--- src/rtl/mem_arbiter_pkg.sv ---
// Shared definitions for the memory arbiter: default widths, FSM state
// encoding and the requester identifier used by the round-robin pointer.
package mem_arbiter_pkg;

    localparam int ADDR_W_DEF = 7;
    localparam int DATA_W_DEF = 32;

    typedef enum logic [1:0] {
        RUN   = 2'd0,
        DRAIN = 2'd1,
        BOOT  = 2'd2
    } arbState_t;

    typedef enum logic {
        SIDE_CPU = 1'b0,
        SIDE_LD  = 1'b1
    } side_t;

endpackage

--- src/rtl/mem_arbiter.sv ---
// Single-port memory arbiter between the processor and the program loader,
// with a loader-exclusive boot mode that drains outstanding reads first.
module mem_arbiter
    import mem_arbiter_pkg::*;
#(
    parameter int ADDR_W = ADDR_W_DEF,
    parameter int DATA_W = DATA_W_DEF
) (
    input  logic              clk,
    input  logic              rst,
    input  logic              boot,
    input  logic              cpu_req,
    input  logic              cpu_we,
    input  logic [ADDR_W-1:0] cpu_addr,
    input  logic [DATA_W-1:0] cpu_wdata,
    output logic              cpu_gnt,
    output logic              cpu_rvalid,
    output logic [DATA_W-1:0] cpu_rdata,
    input  logic              ld_req,
    input  logic              ld_we,
    input  logic [ADDR_W-1:0] ld_addr,
    input  logic [DATA_W-1:0] ld_wdata,
    output logic              ld_gnt,
    output logic              ld_rvalid,
    output logic [DATA_W-1:0] ld_rdata,
    output logic [ADDR_W-1:0] mem_addr,
    output logic [DATA_W-1:0] mem_wdata,
    output logic              mem_we,
    input  logic [DATA_W-1:0] mem_rdata,
    output logic              cpu_stall
);

    arbState_t         state;
    side_t             lastWinner;
    side_t             readTag;
    logic              readPend;
    logic [ADDR_W-1:0] addrHold;
    logic [DATA_W-1:0] wdataHold;
    logic              cpuWin;
    logic              ldWin;
    logic              readOut;

    always_comb begin
        cpuWin = 1'b0;
        ldWin  = 1'b0;
        if (!rst) begin
            case (state)
                RUN: begin
                    if (cpu_req && ld_req) begin
                        cpuWin = (lastWinner == SIDE_LD);
                        ldWin  = (lastWinner == SIDE_CPU);
                    end else begin
                        cpuWin = cpu_req;
                        ldWin  = ld_req;
                    end
                end
                DRAIN, BOOT: ldWin = ld_req;
                default: ;
            endcase
        end
    end

    // The hold registers are only cleared at the end of the first reset
    // cycle, so reset also forces the port to zero combinationally.
    always_comb begin
        mem_we    = 1'b0;
        mem_addr  = addrHold;
        mem_wdata = wdataHold;
        if (rst) begin
            mem_addr  = '0;
            mem_wdata = '0;
        end else if (cpuWin) begin
            mem_we    = cpu_we;
            mem_addr  = cpu_addr;
            mem_wdata = cpu_wdata;
        end else if (ldWin) begin
            mem_we    = ld_we;
            mem_addr  = ld_addr;
            mem_wdata = ld_wdata;
        end
    end

    assign cpu_gnt    = cpuWin;
    assign ld_gnt     = ldWin;
    assign readOut    = readPend && !rst;
    assign cpu_rvalid = readOut && (readTag == SIDE_CPU);
    assign ld_rvalid  = readOut && (readTag == SIDE_LD);
    assign cpu_rdata  = cpu_rvalid ? mem_rdata : '0;
    assign ld_rdata   = ld_rvalid ? mem_rdata : '0;
    assign cpu_stall  = !rst && (state != RUN);

    always_ff @(posedge clk) begin
        if (rst) begin
            state      <= RUN;
            lastWinner <= SIDE_LD;
            readTag    <= SIDE_CPU;
            readPend   <= 1'b0;
            addrHold   <= '0;
            wdataHold  <= '0;
        end else begin
            readPend <= (cpuWin && !cpu_we) || (ldWin && !ld_we);
            if (cpuWin || ldWin) begin
                lastWinner <= cpuWin ? SIDE_CPU : SIDE_LD;
                readTag    <= cpuWin ? SIDE_CPU : SIDE_LD;
                addrHold   <= mem_addr;
                wdataHold  <= mem_wdata;
            end
            case (state)
                RUN:     if (boot) state <= DRAIN;
                DRAIN: begin
                    if (!boot)          state <= RUN;
                    else if (!readPend) state <= BOOT;
                end
                BOOT:    if (!boot) state <= RUN;
                default: state <= RUN;
            endcase
        end
    end

endmodule

--- config.mk ---
export PLATFORM = ihp-sg13g2
export DESIGN_NAME = mem_arbiter
export DESIGN_NICKNAME = d
export VERILOG_FILES = /design/src/rtl/mem_arbiter_pkg.sv /design/src/rtl/mem_arbiter.sv
export SDC_FILE = /design/constraint.sdc
export NUM_CORES = 1
export LEC_CHECK = 0
export BUFFER_PORTS_ARGS = -buffer_cell sg13g2_buf_4
export CAP_MARGIN = 20
export CORE_ASPECT_RATIO = 2
export CORE_MARGIN = 18
export CORE_UTILIZATION = 36
export DETAILED_ROUTE_END_ITERATION = 8
export PLACE_DENSITY = 0.72
export REMOVE_ABC_BUFFERS = 1
export SLEW_MARGIN = 20
export SYNTH_ARGS = -nofsm -noshare
export SYNTH_HDL_FRONTEND = slang
export SYNTH_SLANG_ARGS = --single-unit
--- constraint.sdc ---
create_clock -name clk -period 1.4 [get_ports clk]
set_input_delay 0.42 -clock clk [delete_from_list [all_inputs] [get_ports clk]]
set_output_delay 0.42 -clock clk [all_outputs]
set_load 0.02 [all_outputs]
==> summary.txt, run 1 <==
Yosys
  – Synth top area cells: dfrbpq_1 (41%), a221oi_1 (21%), and2_1 (11%)
  – Simple-gate share of the synthesized area: 14.6%
  – Yosys warning count: 1
  – Largest area contributor in the netlist: dfrbpq_1
  – Synthesized area: 5320 um2
  – Yosys top cell area share: 40.5%
  – Fraction of synthesized area in multiplexers: 0%
  – Largest family of logic cells by synthesized area: compound AO/OA/AOI/OAI gates
  – Complex-gate fraction of the synthesized area: 29.4%
  – Cells after synthesis: 368
  – Xor and xnor area share after synthesis: 0%
  – Library cells used by synthesis: 22
  – Seq/Total Area, Yosys: 40.5%
  – Avg Cell Area, Syn: 14.4 um2
  – #FFs+latches synth: 44

Final layout
  – Most common cell after layout, fill and taps aside: buf_4
  – Area Growth Syn to Fin: 125%
  – Fillers: 541
  – Layout Cells excl Fill: 780
  – Final net count: 895
  – Layout cell share with drive strength beyond 1: 41.4%
  – Most frequent cells in the layout: buf_4 (158), buf_8 (114), buf_1 (97)
  – Number of diodes: 0

CTS
  – Clock slew at reported path FFs: 30 ps
  – Clk Latency, worst-skew pair: 180 ps
  – Sink Count: 44
  – Hold buffers post-CTS: 0
  – CTS tree: done
  – Clock buffer count from CTS: 9
  – Clock root buffer: buf_8
  – CTS H-tree lvls: 3
  – Clock Tree Buf Depth: 2

Run
  – # Max-Cap Violations: 0

GRT
  – Overall routing resource usage: 11.5%
  – Antenna violations before repair: 0
  – Global-route wire length before repair: 31500 um
  – Total gr overflow: 0
  – Vias in the first global route: 4067
  – Largest net degree at the start of global routing: 9

Timing
  – Max transition margin: 92.3%
  – Final worst slack: -351 ps
  – Clock skew: 3.94 ps
  – Pins over their fanout limit: 0
  – Crit share post-route: 125%
  – Unrepaired setup endpoints after global routing: yes
  – Tmin final: 1750 ps
  – Setup violators final: 110
  – Worst Tran Pin Value: 193 ps
  – Final hold violation count: 0
  – Slew Viols, Final: 0
  – F_max: 571 MHz

Worst setup path
  – Crit end category: primary output
  – Worst Path Required: 980 ps
  – R2r worst-path depth: 17
  – Crit path launch: cpu_req
  – Worst Setup Start Kind: input port
  – Reg-to-Reg Start: state[1]
  – FF-to-FF setup slack: -280 ps
  – Worst R2R End: addrHold[0]
  – Worst-path maximum fanout: 8
  – Crit path to: mem_wdata[31]
  – Arr. time, crit path: 1330 ps
  – CP Class: input port to primary output

Detailed routing
  – Drt wl/cell: 30.3 um
  – Iteration-0 DRC Markers: 387
  – Via density: 5.53
  – Final ANT Viol Nets: 0
  – Post-Route WL: 23700 um
  – Metal3 WL: 8870 um
  – Metal4 wire length: 1390 um
  – Pre-antenna DRT Iters: 4
  – Via count: 4314
  – Wire length on Metal2: 13400 um
  – Number of remaining DRC errors: 0

Hold path
  – Hold WC Path Type: flip-flop to flip-flop
  – Hold Startpoint: wdataHold[8]

Place
  – Placer Congestion: 0.560
  – Pre-CTS setup slack: -367 ps
  – IO Port Bufs: 225
  – Hpwl dp: 17200 um
  – DP Cell Count: 718

Power and ir drop
  – Pleak: 334 nW
  – Peak supply drop: 5030 uV
  – P per Cell Area: 327 nW/um2

Die
  – N_taps: 0
  – Core footprint: 14500 um2
  – Die W: 122 um
  – Top Ports: 226
  – Die Span Y: 208 um
  – # rows: 45
  – Starting density of the core: 36.6%
  – Die Footprint: 25300 um2

Run status
  – Violated checks: setup timing
  – Status: complete, but fails checks
[registers in the layout (all words and copies together) (netlist names)]
name	count
state	2
readPend	1
readTag	1
wdataHold	32
addrHold	7
lastWinner	1
[stage by stage]
stage / area, um2 / power, mW / TNS [ps] / util, % / hold slack (ps)
final: 11900 / 3.91 / -25980 / 82.2 / 304
after global routing: 11900 / 4.06 / -31430 / 82.2 / 324
after CTS: 11000 / 3.77 / -17520 / 75.7 / 307
after detailed placement: 9710 / 2.86 / -26040 / 66.8 / 297
after global placement: 9700 / 2.83 / -24740 / 66.7 / 291
after floorplan: 5260 / 2.23 / -147880 / - / 274
[where the power goes]
part           internal (mW)  total (mW)  switching [mW]
clock                  0.480       0.798           0.318
sequential              1.85        1.87          0.0237
combinational          0.702        1.24           0.536
total                   3.03        3.91           0.877
[Yosys cell counts]
cell type and instances:
a21o_1 4, a21oi_1 3, a221oi_1 78, and2_1 65, and3_1 4, buf_1 16
buf_2 6, buf_4 9, buf_8 3, dfrbpq_1 44, inv_1 80, inv_2 1
nand2_1 2, nand2b_1 2, nand3_1 2, nand3b_1 1, nor2_1 2, nor2_2 1
nor2b_1 1, nor3_1 4, o21ai_1 39, tiehi 1
[what timing repair did]
item,in CTS,in global routing
pin swaps,57,67
gates resized for setup,99,91
endpoints found under the setup margin,108,111
hold endpoints to repair,0,0
setup buffers,30,29
[how the worst min path moves through the flow]
stage | cells after the start | endpoint | slack [ps]
after floorplan | 2 | readTag | 270
after global placement | 2 | addrHold[5] | 290
after detailed placement | 2 | wdataHold[30] | 300
after CTS | 2 | addrHold[2] | 310
after global routing | 2 | wdataHold[23] | 320
final | 2 | wdataHold[8] | 300
[critical path, stage by stage]
cell	delay (ps)
buf_16	50
nand3_1	130
and2_2	160
buf_8	100
buf_4	90
a221oi_1	210
buf_4	170
[kinds of logic (layout without fill, tap and decap cells)]
logic type / Yosys count / after routing
other: 1 / 44
DFF: 44 / 44
AOI/OAI and AO/OA: 124 / 124
and+or+nand+nor: 84 / 84
buffers and inverters: 115 / 484
[routing by layer]
| layer | track usage (%) | share of wire, % |
|---|---|---|
| Metal2 | 32.3 | 57 |
| Metal3 | 14.7 | 38 |
| Metal4 | 1.07 | 5.9 |
| Metal5 | 0 | 0 |
[cell type report]
| cell class | count | area [um2] | share of cell area [%] |
|---|---|---|---|
| tie cells | 44 | 319 | 2.67 |
| repair buffers | 390 | 6400 | 53.6 |
| clock buffers | 9 | 212 | 1.78 |
| multi-input cells | 208 | 2380 | 19.9 |
| inverters | 81 | 454 | 3.80 |
| clock inverters | 4 | 21.8 | 0.182 |
| flip-flops and latches | 44 | 2160 | 18.1 |
Power figures use the tool's default switching activity.
==> run 2: changes to the inputs <==
PLACE_DENSITY = 0.69   (was 0.72)
==> run 2 against run 1 <==
The flow still finishes with violations (setup timing). Clock-buffer cell count stayed put. Sequential share of layout area is 0.23 points lower. Wire length fell by 2.7%. Combinational power rose by 5%. Critical path type unchanged. Sequential cell count did not move. Critical path depth rose by 3. Fmax decreased by 2.7%. Clock skew decreased by 1.8 ps.
==> summary.txt, run 2 (same netlist as run 1, synthesis figures left out) <==
Worst setup path
  – R2r worst-path depth: 16
  – Worst Setup Start Kind: input port
  – FF-to-FF setup slack: -260 ps
  – Worst-path maximum fanout: 6
  – Crit path launch: cpu_req
  – Worst R2R End: wdataHold[7]
  – CP Class: input port to primary output
  – Reg-to-Reg Start: state[1]
  – Arr. time, crit path: 1380 ps
  – CP max stage cell: nand3_1
  – Worst Path Required: 980 ps
  – Crit end category: primary output
  – Max stage delay on crit path: 160 ps
  – Crit-path cells: buf_16 > buf_16 > buf_8 > nand3_1 > buf_8 > buf_8 > buf_16 > o21ai_1 > a221oi_1 > buf_4

Timing
  – Pins over their fanout limit: 0
  – Final hold violation count: 0
  – Setup violators final: 110
  – Worst Tran Pin Value: 202 ps
  – Crit share post-route: 129%
  – Slew Viols, Final: 0
  – Clock skew: 2.16 ps
  – Max transition margin: 92.0%
  – Tmin final: 1800 ps
  – Final worst slack: -400 ps
  – Unrepaired setup endpoints after global routing: yes
  – F_max: 556 MHz

Hold path
  – Hold depth: 2
  – Hold Startpoint: wdataHold[15]
  – Hold worst-path end: wdataHold[15]
  – Hold WC Path Type: flip-flop to flip-flop

Detailed routing
  – Iteration-0 DRC Markers: 339
  – Via density: 5.54
  – Pre-antenna DRT Iters: 5
  – Post-Route WL: 23000 um
  – Number of remaining DRC errors: 0
  – Final ANT Viol Nets: 0
  – Drt wl/cell: 29.3 um
  – Via count: 4347

Power and ir drop
  – Sw power: 0.897 mW
  – Clock share of power: 20.3%
  – Register share of total power: 47.0%
  – Comb power frac: 32.7%
  – Pleak: 329 nW
  – Switching share of power: 22.5%
  – Int Pwr: 3.09 mW
  – Peak supply drop: 3160 uV
  – P per Cell Area: 329 nW/um2

CTS
  – Sink Count: 44
  – Clock buffer count from CTS: 9
  – Clock root buffer: buf_8
  – CTS tree: done
  – Clk Latency, worst-skew pair: 180 ps
  – Clock Tree Buf Depth: 2
  – CTS H-tree lvls: 3
  – Clock slew at reported path FFs: 30 ps

Die
  – Die Span Y: 208 um
  – # rows: 45
  – Core footprint: 14500 um2
  – Die Footprint: 25300 um2
  – Die W: 122 um
  – N_taps: 0
  – Starting density of the core: 36.6%
  – Top Ports: 226

Final layout
  – Area Growth Syn to Fin: 128%
  – Layout Cells excl Fill: 784
  – Final Cell Area: 12100 um2
  – Fillers: 527
  – Layout cell share with drive strength beyond 1: 41.3%
  – Largest registers: wdataHold: 32 flops, addrHold: 7 flops, state: 2 flops
  – Max reg flops: 32
  – Final net count: 899
  – Most frequent cells in the layout: buf_4 (159), buf_8 (110), buf_1 (95)
  – Most common cell after layout, fill and taps aside: buf_4
  – Largest Register: wdataHold
  – Number of diodes: 0

Run
  – # Max-Cap Violations: 0

GRT
  – Vias in the first global route: 4007
  – Grt Metal2 use: 33.9%
  – Antenna violations before repair: 0
  – Largest net degree at the start of global routing: 9
  – Overall routing resource usage: 11.4%
  – Metal3 Use GR: 13.6%
  – Metal4 GRT Util: 0.145%
  – Top Usage Layer GRT: Metal2
  – Total gr overflow: 0
  – Global-route wire length before repair: 31100 um

Place
  – Placer Congestion: 0.553
  – IO Port Bufs: 225
  – Pre-CTS setup slack: -491 ps
  – DP Cell Count: 726
  – Hpwl dp: 17400 um
  – Total placed instance area: 9730 um2

Run status
  – Violated checks: setup timing
  – Status: complete, but fails checks
-- run 2: changes by cell type in the layout (fill, tap and decap cells not counted) --
cell / before / now
nor2_1: 0 / 1
buf_2: 12 / 16
buf_1: 97 / 95
nand2_2: 1 / 0
and2_1: 55 / 58
nor2_2: 3 / 2
and2_2: 10 / 7
nand2_1: 1 / 2
buf_8: 114 / 110
buf_16: 18 / 23
buf_4: 158 / 159
-- run 2: power by group through the flow --
stage | clock network (mW) | logic [mW] | registers, mW
after global placement | 0 | 0.946 | 1.88
after CTS | 0.816 | 1.16 | 1.87
after detailed placement | 0 | 0.969 | 1.88
final | 0.808 | 1.30 | 1.87
after floorplan | 0 | 0.354 | 1.88
after global routing | 0.863 | 1.38 | 1.88
-- run 2: area by class of cell --
type	instances	area, um2	area share, %
Timing Repair Buffer	394	6570	54.3
Multi-Input combinational cell	208	2370	19.6
Inverter	81	454	3.75
Clock buffer	9	212	1.75
Sequential cell	44	2160	17.8
Clock inverter	4	21.8	0.180
Tie cell	44	319	2.64
-- run 2: how the worst max path moves through the flow --
stage / end / slack, ps / depth (start not counted)
3_3_place_gp: mem_wdata[29] / -320 / 7
5_1_grt: mem_wdata[15] / -460 / 9
6_report: mem_wdata[0] / -400 / 10
4_1_cts: mem_wdata[10] / -340 / 8
3_5_place_dp: mem_wdata[21] / -490 / 8
2_1_floorplan: mem_addr[0] / -1650 / 4
-- run 2: stage by stage --
step / total power [mW] / setup TNS, ps / hold slack [ps] / util (%)
6_report: 3.99 / -24840 / 304 / 83.3
5_1_grt: 4.12 / -29350 / 321 / 83.3
4_1_cts: 3.85 / -19460 / 309 / 80.0
3_5_place_dp: 2.85 / -28980 / 300 / 66.9
3_3_place_gp: 2.83 / -26760 / 291 / 66.9
2_1_floorplan: 2.23 / -147880 / 274 / -
-- run 2: critical path, delay by kind of cell --
kind / cells / cell delay [ps]
buffers and inverters: 7 / 580
AOI/OAI and AO/OA: 2 / 200
and+or+nand+nor: 1 / 160
-- run 2: per-layer routing --
metal / up-vias / wire length, um / part of all wire (%)
Metal1: 2126 / - / -
Metal2: 2020 / 13500 / 59
Metal3: 201 / 8040 / 35
Metal4: 0 / 1460 / 6.3
Metal5: - / 0 / 0
-- run 2: timing repair --
action	in CTS	in global routing
gates resized for setup	140	59
cloned	0	0
pin swaps	103	19
hold buffers	0	0
endpoints found under the setup margin	108	110
setup buffers	35	23
==> run 3: changes to the inputs <==
CORE_UTILIZATION = 40   (was 36)
PLACE_DENSITY = 0.75   (was 0.69)
==> run 3 against run 2 <==
The flow still finishes with violations (setup timing). Register-to-register slack improved by 260 ps. Critical endpoint is now mem_wdata[21]. Total power is 2.3% higher. Critical path type is now flip-flop to primary output. Core utilization increased by 12 points. Largest power group unchanged.
==> summary.txt, run 3 (same netlist as run 1, synthesis figures left out) <==
Place
  – Pre-CTS setup slack: -626 ps
  – IO Port Bufs: 225
  – DP Cell Count: 728
  – Hpwl dp: 17300 um
  – Placer Congestion: 0.613

Timing
  – Worst Tran Pin Value: 234 ps
  – Pins over their fanout limit: 0
  – Final worst slack: -455 ps
  – Unrepaired setup endpoints after global routing: yes
  – F_max: 539 MHz
  – Clock skew: 6.74 ps
  – Final hold violation count: 0
  – Setup violators final: 109
  – Total negative slack: -29800 ps
  – Tmin final: 1860 ps
  – Crit share post-route: 133%
  – Max transition margin: 90.6%
  – Slew Viols, Final: 0

Detailed routing
  – Wire length on Metal2: 14300 um
  – Number of remaining DRC errors: 0
  – Metal4 wire length: 4870 um
  – Iteration-0 DRC Markers: 746
  – Final ANT Viol Nets: 0
  – Pre-antenna DRT Iters: 4
  – DR top layer: Metal5
  – Drt wl/cell: 38.4 um
  – Post-Route WL: 29800 um
  – Metal3 WL: 10600 um
  – Via count: 5012
  – Via density: 6.47

Final layout
  – Fillers: 217
  – Area Growth Syn to Fin: 130%
  – Area of the multi-input gates: 2410 um2
  – Core Util, Final: 95.0%
  – Max reg flops: 32
  – Most common cell after layout, fill and taps aside: buf_4
  – Number of diodes: 0
  – Layout cell share with drive strength beyond 1: 44.0%
  – Register area: 2160 um2
  – Largest registers: wdataHold: 32 flops, addrHold: 7 flops, state: 2 flops
  – Final net count: 890
  – Largest Register: wdataHold
  – Most frequent cells in the layout: buf_4 (159), buf_8 (104), buf_1 (92)
  – Layout Cells excl Fill: 775

Power and ir drop
  – P per Cell Area: 333 nW/um2
  – Power consumption: 4.07 mW
  – Int Pwr: 3.07 mW
  – Pleak: 257 nW
  – Peak supply drop: 3250 uV
  – Sw power: 1.01 mW
  – Register share of total power: 46.1%
  – Switching share of power: 24.8%
  – Clock share of power: 20.7%
  – Comb power frac: 33.2%

Worst setup path
  – Top cell by count, worst path: buf_16
  – CP Class: flip-flop to primary output
  – Worst R2R End: wdataHold[21]
  – Worst-path maximum fanout: 7
  – Crit end category: primary output
  – Crit-path cells: nor2_2 > nand3_1 > and2_2 > buf_8 > buf_16 > buf_16 > a221oi_1 > buf_4
  – Reg-to-Reg Start: state[0]
  – Worst Path Required: 980 ps
  – CP max stage cell: a221oi_1
  – FF-to-FF setup slack: 0 ps
  – Max stage delay on crit path: 210 ps
  – Arr. time, crit path: 1440 ps
  – R2r worst-path depth: 8
  – Worst Setup Start Kind: flip-flop

Die
  – Top Ports: 226
  – Starting density of the core: 41.3%
  – N_taps: 0
  – Die W: 118 um
  – Die Footprint: 23400 um2
  – Die Span Y: 199 um
  – Core footprint: 12900 um2
  – # rows: 42

GRT
  – Vias in the first global route: 4235
  – Antenna violations before repair: 0
  – Largest net degree at the start of global routing: 9
  – Overall routing resource usage: 13.7%
  – Global-route wire length before repair: 34300 um
  – Total gr overflow: 0

CTS
  – Sink Count: 44
  – Clock Tree Buf Depth: 2
  – Clock root buffer: buf_8
  – Clock slew at reported path FFs: 30 ps
  – CTS tree: done
  – Clk Latency, worst-skew pair: 180 ps
  – CTS H-tree lvls: 3
  – Hold buffers post-CTS: 0
  – Clock buffer count from CTS: 9

Hold path
  – Hold worst-path end: wdataHold[31]
  – Hold Startpoint: wdataHold[31]
  – Hold depth: 2
  – Hold WC Path Type: flip-flop to flip-flop

Run status
  – Violated checks: setup timing
  – Status: complete, but fails checks

Run
  – # Max-Cap Violations: 0
run 3: changes by cell type in the layout (fill, tap and decap cells not counted):
cell,change
buf_16,+7
buf_2,-7
buf_8,-6
and2_1,-21
nor2_2,+1
and2_2,+21
nand2_2,+1
nand2_1,-1
nor2_1,-1
buf_1,-3
run 3: worst max-delay path, delay by kind of cell, from the launching register on:
family | cells | cell delay [ps]
flip-flops | 1 | 200
AO/OA/AOI/OAI | 1 | 210
buffers and inverters | 4 | 410
AND/OR/NAND/NOR | 3 | 430
run 3: worst max path at each step:
stage | start | to | cells past startpoint
after floorplan | rst | mem_addr[0] | 4
after global placement | cpu_req | mem_wdata[9] | 8
after detailed placement | rst | mem_wdata[9] | 10
after CTS | state[1] | mem_wdata[2] | 8
after global routing | state[0] | mem_wdata[17] | 9
final | state[0] | mem_wdata[21] | 8
run 3: metrics by stage:
| stage | area, um2 | hold WS, ps |
|---|---|---|
| after CTS | 11600 | 310 |
| final | 12200 | 310 |
| after global routing | 12200 | 323 |
| after floorplan | 5260 | 274 |
| after global placement | 9800 | 291 |
| after detailed placement | 9820 | 299 |
run 3: routing by layer:
metal | track usage (%) | vias up
Metal1 | - | 2107
Metal2 | 40.4 | 2401
Metal3 | 16.4 | 502
Metal4 | 1.55 | 2
Metal5 | 0 | -
run 3: power by group through the flow:
stage | clock, mW | sequential [mW] | combinational, mW
2_1_floorplan | 0 | 1.88 | 0.354
3_3_place_gp | 0 | 1.88 | 0.954
3_5_place_dp | 0 | 1.88 | 0.981
4_1_cts | 0.822 | 1.87 | 1.15
5_1_grt | 0.896 | 1.88 | 1.42
6_report | 0.843 | 1.88 | 1.35
run 3: what timing repair did:
action,4_1_cts,5_1_grt
setup buffers,25,16
pin swaps,95,31
hold endpoints to repair,0,0
resized for setup,149,70
setup endpoints to repair,115,109
run 3: layout make-up:
type	count	area share (%)
multi-input combinational	208	19.7
timing repair buffer	385	54.4
inverter	81	3.71
tie	44	2.61
clock buffer	9	1.73
clock inverter	4	0.178
sequential	44	17.6
